**src/rtl/mitchell_antilog_pipe.sv**
```systemverilog
// Two-stage pipelined Mitchell antilog decoder: {k, f} -> (1.f) * 2^k as an integer,
// with valid/ready flow control, optional round-half-up, saturation counting and zero bypass.
module mitchell_antilog_pipe #(
    parameter int K_W   = 4,
    parameter int F_W   = 7,
    parameter int OUT_W = 16,
    parameter int CNT_W = 16
) (
    input  logic                 clk,
    input  logic                 rst_n,
    input  logic                 in_valid,
    output logic                 in_ready,
    input  logic [K_W+F_W-1:0]   in_log,
    input  logic                 in_zero,
    input  logic                 round_en,
    output logic                 out_valid,
    input  logic                 out_ready,
    output logic [OUT_W-1:0]     out_data,
    output logic                 out_sat,
    output logic [CNT_W-1:0]     sat_cnt,
    input  logic                 clr_cnt
);

    localparam int RW = OUT_W + F_W + 2;

    logic             s1_valid;
    logic [K_W-1:0]   s1_k;
    logic [F_W:0]     s1_m;
    logic             s1_zero;
    logic             s1_round;
    logic             s2_valid;
    logic             adv1;
    logic             adv2;

    // Handshake: a stage advances when it is empty or the stage after it is moving.
    assign adv2      = !s2_valid || out_ready;
    assign adv1      = !s1_valid || adv2;
    assign in_ready  = adv1;
    assign out_valid = s2_valid;

    logic [31:0]      k32;
    logic [RW-1:0]    m_ext;
    logic [RW-1:0]    r;
    logic [RW-1:0]    rb;
    logic             over;
    logic [OUT_W-1:0] nxt_data;
    logic             nxt_sat;

    always_comb begin
        k32   = 32'(s1_k);
        m_ext = RW'(s1_m);
        r     = '0;
        rb    = '0;
        over  = 1'b0;
        if (k32 >= 32'(F_W)) begin
            // With the leading one at bit F_W, k >= OUT_W always lands at or above 2^OUT_W.
            if (k32 >= 32'(OUT_W))
                over = 1'b1;
            else
                r = m_ext << (k32 - 32'(F_W));
        end else begin
            r  = m_ext >> (32'(F_W) - k32);
            rb = m_ext >> (32'(F_W) - k32 - 32'd1);
            if (s1_round)
                r = r + RW'(rb[0]);
        end
        if ((r >> OUT_W) != '0)
            over = 1'b1;
        nxt_sat  = !s1_zero && over;
        if (s1_zero)
            nxt_data = '0;
        else if (over)
            nxt_data = '1;
        else
            nxt_data = r[OUT_W-1:0];
    end

    always_ff @(posedge clk) begin
        if (!rst_n) begin
            s1_valid <= 1'b0;
            s1_k     <= '0;
            s1_m     <= '0;
            s1_zero  <= 1'b0;
            s1_round <= 1'b0;
            s2_valid <= 1'b0;
            out_data <= '0;
            out_sat  <= 1'b0;
            sat_cnt  <= '0;
        end else begin
            if (adv1) begin
                s1_valid <= in_valid;
                if (in_valid) begin
                    s1_k     <= in_log[K_W+F_W-1:F_W];
                    s1_m     <= {1'b1, in_log[F_W-1:0]};
                    s1_zero  <= in_zero;
                    s1_round <= round_en;
                end
            end
            if (adv2) begin
                s2_valid <= s1_valid;
                if (s1_valid) begin
                    out_data <= nxt_data;
                    out_sat  <= nxt_sat;
                end
            end
            // Clear has priority over a same-cycle saturated delivery.
            if (clr_cnt)
                sat_cnt <= '0;
            else if (s2_valid && out_ready && out_sat && (sat_cnt != '1))
                sat_cnt <= sat_cnt + CNT_W'(1);
        end
    end

endmodule
```
**config.mk**
```make
export PLATFORM = ihp-sg13g2
export DESIGN_NAME = mitchell_antilog_pipe
export DESIGN_NICKNAME = d
export VERILOG_FILES = /design/src/rtl/mitchell_antilog_pipe.sv
export SDC_FILE = /design/constraint.sdc
export NUM_CORES = 1
export LEC_CHECK = 0
export BUFFER_PORTS_ARGS = -buffer_cell sg13g2_buf_4
export CAP_MARGIN = 20
export CORE_MARGIN = 30
export CORE_UTILIZATION = 36
export CTS_BUF_LIST = sg13g2_buf_4
export CTS_CLUSTER_SIZE = 7
export DETAILED_ROUTE_END_ITERATION = 7
export HOLD_SLACK_MARGIN = 0.02
export PLACE_DENSITY_LB_ADDON = 0.15
export SKIP_LAST_GASP = 1
export SLEW_MARGIN = 5
export SYNTH_ARGS = -nofsm -noshare
export SYNTH_HDL_FRONTEND = slang
export SYNTH_SLANG_ARGS = --single-unit
```
**constraint.sdc**
```tcl
create_clock -name clk -period 4 [get_ports clk]
set_clock_uncertainty 0.15 [all_clocks]
set_input_delay 0.4 -clock clk [delete_from_list [all_inputs] [get_ports clk]]
set_output_delay 0.4 -clock clk [all_outputs]
set_load 0.02 [all_outputs]
```
==> results of run 1 <==
==> power by group through the flow <==
stage / clock network [mW] / logic (mW) / registers [mW]
floorplan: 0 / 0.0734 / 0.455
global placement: 0 / 0.0910 / 0.457
detailed placement: 0 / 0.0912 / 0.457
CTS: 0.165 / 0.0914 / 0.452
global route: 0.177 / 0.103 / 0.453
finish: 0.157 / 0.0928 / 0.452
==> tightest hold or removal path, cell delays in order (launching register included) <==
cell and delay (ps):
dfrbpq_1 180, nand3_1 40, o21ai_1 40
==> through the flow <==
stage                     instances  hold slack [ps]  area [um^2]  setup WS [ps]
after floorplan                 337              129         4510           2470
after global placement          357              137         4810           1990
after detailed placement        357              135         4810           1980
after CTS                       366              147         4940           1970
after global routing            366              168         4940           1790
final                           366              143         4940           1960
==> cell type report <==
class,count,area (um^2)
clock buffer,9,131
fill,743,6390
inverter,11,59.9
multi-input combinational,210,2180
sequential,32,1570
tie,49,356
timing repair buffer,55,646
==> placed cells by master, fill, tap and decap left out <==
cell type	n
tielo	17
nand4_1	3
or3_1	1
a21oi_1	23
o21ai_1	21
and2_1	7
tiehi	32
nor3_1	6
nor2_2	1
or2_1	1
nand3b_1	3
buf_4	43
mux2_1	12
inv_1	11
nor4_2	1
nand2b_1	4
a221oi_1	3
nor2b_1	13
a21o_1	3
dfrbpq_1	32
buf_1	21
xor2_1	3
xnor2_1	2
mux4_1	4
a22oi_1	24
nand3_1	20
nand2_1	34
nor2_1	18
and3_1	1
nor2b_2	2
==> flip-flops by register name (all words and copies together), names as in the netlist <==
| register | count |
|---|---|
| out_valid | 1 |
| s1_round | 1 |
| s1_zero | 1 |
| s1_m | 8 |
| out_data | 16 |
| s1_k | 4 |
| s1_valid | 1 |
==> logic make-up after synthesis <==
group	after synthesis	synth area share (%)
and+or+nand+nor	115	23.8
xor gates and xnor gates	5	1.74
muxes	16	8.87
other	2	0.348
AOI/OAI and AO/OA	74	17.8
DFF	32	37.6
buffers and inverters	46	9.87
==> layer usage <==
layer	vias to the layer above	wire (um)	share of wire [%]	track usage, %
Metal1	1136	-	-	-
Metal2	901	4580	51	10.5
Metal3	31	4240	47	7.40
Metal4	0	123	1.4	0
Metal5	-	0	0	0
==> worst max path at each step <==
stage,startpoint,to,slack (ps),depth (start not counted)
5_1_grt,s1_k[0],out_data[5],1790,9
4_1_cts,s1_k[0],out_data[5],1970,9
3_3_place_gp,s1_k[0],out_data[4],1990,9
6_report,s1_k[0],out_data[5],1960,9
2_1_floorplan,s1_k[0],out_data[5],2470,9
3_5_place_dp,s1_k[0],out_data[5],1980,9
==> impl_metrics.tcl, run 1 <==
set metrics [dict create \
    yosysTopAreaCell "dfrbpq_1" \
    max_slew_margin_pct 85.3 \
    synth.cell_area_mm2 0.00417 \
    initialDrtViolationCount 126 \
    num_rows 28 \
    crit_path_frequent_cell "buf_1" \
    vias_per_cell 5.65 \
    worstHoldPathCells 2 \
    die_y_um 168 \
    tns_ps 0 \
    synth_cells 290 \
    reg2reg_setup_slack_ps 1960 \
    crit_family "compound AO/OA/AOI/OAI gates" \
    crit_buf_inv 2 \
    pwr-share-comb_pct 13.2 \
    cts_resized 0 \
    leakage_nw 413 \
    critPathSlowestCell "buf_1" \
    power_frac_clock_pct 22.3 \
    n_antenna_cell 0 \
    grt_remaining_overflow 0 \
    start_kind "flip-flop" \
    placeableCoreArea_mm2 0.0113 \
    setup_viol 0 \
    wl_mm 8.94 \
    cap_violations 0 \
    cp.arrival_ps 1970 \
    cts_tree "done" \
    synth-seq-cells 32 \
    clk_pin_slew_worst_paths_ps 40 \
    worstPathCellList "buf_1, buf_1, mux2_1, a22oi_1, a21oi_1, nand3b_1, nor4_2, xor2_1, o21ai_1" \
    die_w_um 168 \
    yosysSeqAreaShare_pct 37.6 \
    port_buffers 34 \
    final_core_util_pct 43.6 \
    r2r-end "out_data[5]" \
    drv_fanout 0 \
    p_sw_share_pct 19.5 \
    r2r_start "s1_k[0]" \
    grt_max_degree 9 \
    path_max_fanout 8 \
    rsz0062_at_grt "false" \
    antenna_found_initial 0 \
    total_power_uw 702 \
    ys.warnings.count 1 \
    tap_cells 0 \
    intPower_uw 565 \
    hpwl_mm 7.26 \
    power_density_mw_per_mm2 142 \
    htree_levels 3 \
    end_kind "flip-flop" \
    cts_buffers 9 \
    first_pass_iters 4 \
    ys_types 32 \
    clock_sinks 32 \
    syn_to_final_growth_pct 18.3 \
    cp.required_ps 3930 \
    clk_latency_ps 230 \
    nets 386 \
    grt_pass1_vias 2180 \
    wire_per_inst_um 24.4 \
    synthTopCellsByCount "nand2_1, dfrbpq_1, buf_1" \
    p_sw_uw 137 \
    ant_nets 0 \
    worst_pin_slew_ps 369 \
    synthFlopType "dfrbpq_1" \
    max-vdd-ir-drop_v 0.000995 \
    root_buffer "buf_4" \
    syn-mean-instance-area_um2 14.4 \
    start_util_pct 36.8 \
    drive_gt1_share_pct 12.8 \
    outcome "finished clean" \
    dieArea_mm2 0.0281 \
    io-pin-count 53 \
    max_freq_mhz 491 \
    dr_total_vias 2068 \
    p_seq_share_pct 64.4 \
    timing.final.hold_violations 0 \
    grt_pass1_wl_mm 14.0 \
    postCtsSetupRepairBufs 0 \
    cts_buffer_depth 2 \
    final.period_utilization_pct 50.9 \
    ys_top_cells_by_area "dfrbpq_1, a22oi_1, nand2_1, mux2_1, buf_1" \
    worstHoldStart "out_data[0]" \
    yosysMostFrequentCell "nand2_1" \
    slowest_delay_ps 260 \
    cts_hold_buf 0 \
    path_class "reg -> reg" \
    place_congestion 0.504 \
    grtUsageTotal_pct 4.39 \
    period_needed_ps 2040 \
    drc 0 \
    worst_hold_path_type "reg -> reg" \
    r2r_cells 9 \
    synth_top_area_share_pct 37.6 \
    hold_path_end "out_data[0]" \
    slew_violations 0 \
]
No activity file was read; power rests on OpenSTA's default activity.
==> run 2, diff against run 1 <==
==> constraint.sdc (replaced) <==
create_clock -name clk -period 2.04 [get_ports clk]
set_clock_uncertainty 0.15 [all_clocks]
set_input_delay 0.204 -clock clk [delete_from_list [all_inputs] [get_ports clk]]
set_output_delay 0.204 -clock clk [all_outputs]
set_load 0.02 [all_outputs]
==> impl_metrics.tcl, run 2 (same netlist as run 1, synthesis figures left out) <==
set metrics [dict create \
    outcome "finished clean" \
    power_density_mw_per_mm2 268 \
    rsz0062_at_grt "false" \
    nets 405 \
    start_kind "flip-flop" \
    max_freq_mhz 549 \
    clk_pin_slew_worst_paths_ps 40 \
    timing.final.hold_violations 0 \
    drv_fanout 0 \
    power_frac_clock_pct 21.9 \
    cp.arrival_ps 1770 \
    max-vdd-ir-drop_v 0.00258 \
    die_y_um 168 \
    multiInputGateArea_mm2 0.00218 \
    p_sw_share_pct 19.4 \
    path_max_fanout 7 \
    period_needed_ps 1820 \
    worstPathCellList "buf_1, mux2_1, a22oi_1, o21ai_1, nand3b_1, nor3_1, xor2_1, o21ai_1" \
    wire_per_inst_um 24.4 \
    r2r_start "s1_k[0]" \
    hold_path_end "out_valid" \
    path_class "reg -> reg" \
    biggestRegsByFlops "out_data x16, s1_m x8, s1_k x4" \
    critPathSlowestCell "dfrbpq_1" \
    grt_pass1_wl_mm 14.8 \
    crit_family "simple AND/OR/NAND/NOR gates" \
    worstHoldPathCells 4 \
    tns_ps 0 \
    slew_violations 0 \
    drive_gt1_share_pct 12.5 \
    worstHoldStart "out_ready" \
    crit_buf_inv 1 \
    whs_ps 95.8 \
    reg2reg_setup_slack_ps 220 \
    final.period_utilization_pct 89.3 \
    cts_tree "done" \
    vias_per_cell 5.61 \
    nFillCells 710 \
    root_buffer "buf_4" \
    slowest_delay_ps 270 \
    dieArea_mm2 0.0281 \
    ant_nets 0 \
    placeableCoreArea_mm2 0.0113 \
    p_seq_share_pct 63.7 \
    port_buffers 34 \
    antenna_found_initial 0 \
    clock_sinks 32 \
    drc 0 \
    io-pin-count 53 \
    worst_pin_slew_ps 298 \
    first_pass_iters 4 \
    final_core_util_pct 46.0 \
    grt_max_degree 9 \
    initialDrtViolationCount 109 \
    grtUsageTotal_pct 4.64 \
    pwr-share-comb_pct 14.4 \
    wl_mm 9.40 \
    place_congestion 0.504 \
    cts_buffer_depth 2 \
    grt_remaining_overflow 0 \
    start_util_pct 36.8 \
    leakage_nw 403 \
    clk_latency_ps 210 \
    crit_path_frequent_cell "o21ai_1" \
    cap_violations 0 \
    end_kind "flip-flop" \
    htree_levels 3 \
    grt_pass1_vias 2317 \
    total_power_mw 1.40 \
    cts_resized 0 \
    setup_viol 0 \
    layout_commonest_cell "buf_4" \
    seqCellArea_mm2 0.00157 \
    p_sw_uw 271 \
    tap_cells 0 \
    cp.required_ps 1990 \
    r2r_cells 8 \
    max_slew_margin_pct 88.1 \
    syn_to_final_growth_pct 25.0 \
    num_rows 28 \
    n_antenna_cell 0 \
    final_cell_mix "buf_4, nand2_1, dfrbpq_1, tiehi" \
    hpwl_mm 7.64 \
    worst_hold_path_type "in -> reg" \
    largest_reg_flops 16 \
    cts_buffers 9 \
    r2r-end "out_data[4]" \
    intPower_mw 1.12 \
    top_register "out_data" \
    die_w_um 168 \
    dr_total_vias 2161 \
]
## run 2: per-stage QoR
| stage | instance area, um^2 | worst slack [ps] | std cells |
|---|---|---|---|
| after global placement | 4840 | 270 | 361 |
| after global routing | 5210 | 44.1 | 385 |
| after CTS | 5210 | 240 | 385 |
| after detailed placement | 4840 | 248 | 361 |
| after floorplan | 4510 | 514 | 337 |
| final | 5210 | 219 | 385 |
## run 2: power groups by stage
stage	clock [mW]	sequential [mW]	combinational, mW
after floorplan	0	0.893	0.144
after global placement	0	0.898	0.178
after detailed placement	0	0.898	0.179
after CTS	0.322	0.889	0.198
after global routing	0.345	0.891	0.221
final	0.306	0.889	0.201
## run 2: cell type report
cell class,instances,share of cell area (%)
clock buffers,9,2.51
repair buffers,74,17.7
flip-flops and latches,32,30.1
multi-input cells,210,41.8
inverters,11,1.15
tie cells,49,6.82
## run 2: worst register-to-register path, stage delays in order (launching register included)
cell	delay, ps
dfrbpq_1	270
buf_1	190
mux2_1	140
a22oi_1	110
o21ai_1	190
nand3b_1	220
nor3_1	220
xor2_1	150
o21ai_1	70
## run 2: worst max-delay path by stage
stage	from	endpoint	slack, ps	cells after the start
final	s1_k[0]	out_data[4]	220	8
after global routing	s1_k[0]	out_data[1]	40	9
after CTS	s1_k[0]	out_data[1]	240	9
after detailed placement	s1_k[0]	out_data[4]	250	8
after global placement	s1_k[0]	out_data[1]	270	9
after floorplan	s1_k[0]	out_data[5]	510	9
## run 2: metal layers
layer	GRT usage, %	wire length, um	vias to the layer above
Metal3	7.47	4200	43
Metal4	0	284	0
Metal5	0	0	-
Metal2	11.5	4910	941
Metal1	-	-	1177
## run 2: what timing repair did
| action | CTS | global route |
|---|---|---|
| hold buffers | 15 | 0 |
| endpoints found under the hold margin | 16 | 0 |
| setup buffers | 0 | 0 |
| endpoints found under the setup margin | 0 | 0 |
==> run 3, diff against run 2 <==
--- a/config.mk
+++ b/config.mk
@@ -5,6 +5,7 @@
 export SDC_FILE = /design/constraint.sdc
 export NUM_CORES = 1
 export LEC_CHECK = 0
+export ABC_AREA = 1
 export BUFFER_PORTS_ARGS = -buffer_cell sg13g2_buf_4
 export CAP_MARGIN = 20
 export CORE_MARGIN = 30
==> impl_metrics.tcl, run 3 <==
set metrics [dict create \
    yosysSeqAreaShare_pct 38.7 \
    grt_pass1_wl_mm 14.2 \
    grt_max_degree 9 \
    path_class "reg -> reg" \
    syn-mean-instance-area_um2 12.2 \
    timing.final.hold_violations 0 \
    grt_pass1_vias 2271 \
    cp.required_ps 1990 \
    clock_sinks 32 \
    place_congestion 0.491 \
    port_buffers 34 \
    start_kind "flip-flop" \
    slew_violations 0 \
    path_max_fanout 7 \
    grt_remaining_overflow 0 \
    synth_top_area_share_pct 38.7 \
    pre_cts_slack_ps 122 \
    seqCellArea_mm2 0.00157 \
    cp.arrival_ps 1790 \
    dr_total_vias 2236 \
    max_slew_margin_pct 89.4 \
    cts_buffers 9 \
    cts_tree "done" \
    largest_reg_flops 16 \
    wl_metal3_mm 4.01 \
    syn_to_final_growth_pct 26.9 \
    leakage_nw 391 \
    die_w_um 166 \
    biggestRegsByFlops "out_data x16, s1_m x8, s1_k x4" \
    synthFlopType "dfrbpq_1" \
    placeableCoreArea_mm2 0.0112 \
    wire_per_inst_um 21.3 \
    rsz0062_at_grt "false" \
    ys.warnings.count 1 \
    initialDrtViolationCount 61 \
    worst_pin_slew_ps 265 \
    nets 452 \
    period_needed_ps 1850 \
    die_y_um 166 \
    antenna_found_initial 0 \
    ys_top_cells_by_area "dfrbpq_1, nand2_1, a21oi_1, o21ai_1, buf_1" \
    wl_metal4_um 88 \
    max-vdd-ir-drop_v 0.00427 \
    multiInputGateArea_mm2 0.00205 \
    drv_fanout 0 \
    io-pin-count 53 \
    nFillCells 741 \
    grtUsageTotal_pct 4.53 \
    outcome "finished clean" \
    root_buffer "buf_4" \
    start_util_pct 36.3 \
    setup_viol 0 \
    power_density_mw_per_mm2 282 \
    final.period_utilization_pct 90.5 \
    end_kind "flip-flop" \
    yosysMostFrequentCell "nand2_1" \
    first_pass_iters 4 \
    n_antenna_cell 0 \
    clk_latency_ps 220 \
    synthTopCellsByCount "nand2_1, a21oi_1, dfrbpq_1" \
    top_register "out_data" \
    final_cell_mix "nand2_1, a21oi_1, buf_4" \
    vias_per_cell 5.18 \
    layout_commonest_cell "nand2_1" \
    yosysTopAreaCell "dfrbpq_1" \
    cap_violations 0 \
    clk_pin_slew_worst_paths_ps 40 \
    wl_metal2_mm 5.08 \
    wl_mm 9.18 \
    synth.cell_area_mm2 0.00405 \
    htree_levels 3 \
    ant_nets 0 \
    whs_ps 34.5 \
    fin_ws_ps 193 \
    tns_ps 0 \
    dieArea_mm2 0.0276 \
    worst_hold_path_type "in -> reg" \
    synth_cells 331 \
    tap_cells 0 \
    num_rows 28 \
    drive_gt1_share_pct 13.4 \
    hpwl_mm 7.69 \
    drc 0 \
    synth-seq-cells 32 \
    max_freq_mhz 541 \
    ys_types 27 \
    cts_buffer_depth 2 \
]
run 3: worst paths after layout:
check,from,end,slack (ps),depth (start not counted)
worst max-delay path,s1_k[0],out_data[6],190,15
worst min-delay path,round_en,s1_round,30,3
worst max register to register,s1_k[0],out_data[6],190,15
worst min register to register,s1_m[1],s1_m[1],150,2
run 3: logic make-up (layout without fill, tap and decap cells):
logic type | after synthesis | count (layout) | share of synthesized area [%]
xor gates and xnor gates | 2 | 2 | 0.716
buffers and inverters | 59 | 113 | 10.3
muxes | 2 | 2 | 0.895
DFF | 32 | 32 | 38.7
AOI/OAI and AO/OA | 86 | 86 | 19.9
and+or+nand+nor | 148 | 148 | 29.1
other | 2 | 49 | 0.358
run 3: layer usage:
layer	track usage [%]	vias up	share of wire, %
Metal5	0	-	0
Metal4	0	0	0.96
Metal2	11.3	956	55
Metal1	-	1253	-
Metal3	7.28	27	44
run 3: timing repair:
item	4_1_cts	5_1_grt
hold buffers	5	3
endpoints found under the hold margin	8	3
setup buffers	0	3
resized for setup	0	1
setup endpoints to repair	0	5
run 3: stage by stage:
stage	instances	util [%]	cell area (um^2)	total power, mW
finish	432	46.0	5140	1.45
global route	432	46.0	5140	1.52
CTS	426	45.4	5070	1.45
detailed placement	412	43.5	4860	1.14
global placement	412	43.5	4860	1.14
floorplan	378	-	4390	1.07
run 3: report_power, final:
group / switching [mW] / total, mW / internal (mW)
sequential: 0.0161 / 0.901 / 0.885
combinational: 0.154 / 0.244 / 0.0903
clock: 0.143 / 0.304 / 0.161
run 3: cell type report:
type                            count  share of cell area (%)
Inverter                           30                    3.42
Timing Repair Buffer               74                    16.7
Tie cell                           49                    6.92
Sequential cell                    32                    30.5
Multi-Input combinational cell    238                    39.9
Clock buffer                        9                    2.54
run 3: worst max-delay path, stage by stage, from the launching register on:
cell	delay, ps
dfrbpq_2	230
buf_2	130
nand2_1	110
nand2_1	80
nand3_1	70
nand2_1	100
nand2_1	70
nand2_1	50
nand4_1	150
nor3_2	150
nand3_1	110
nand2b_1	60
nand3_1	90
nand2_1	50
nand2_1	50
a21oi_1	60
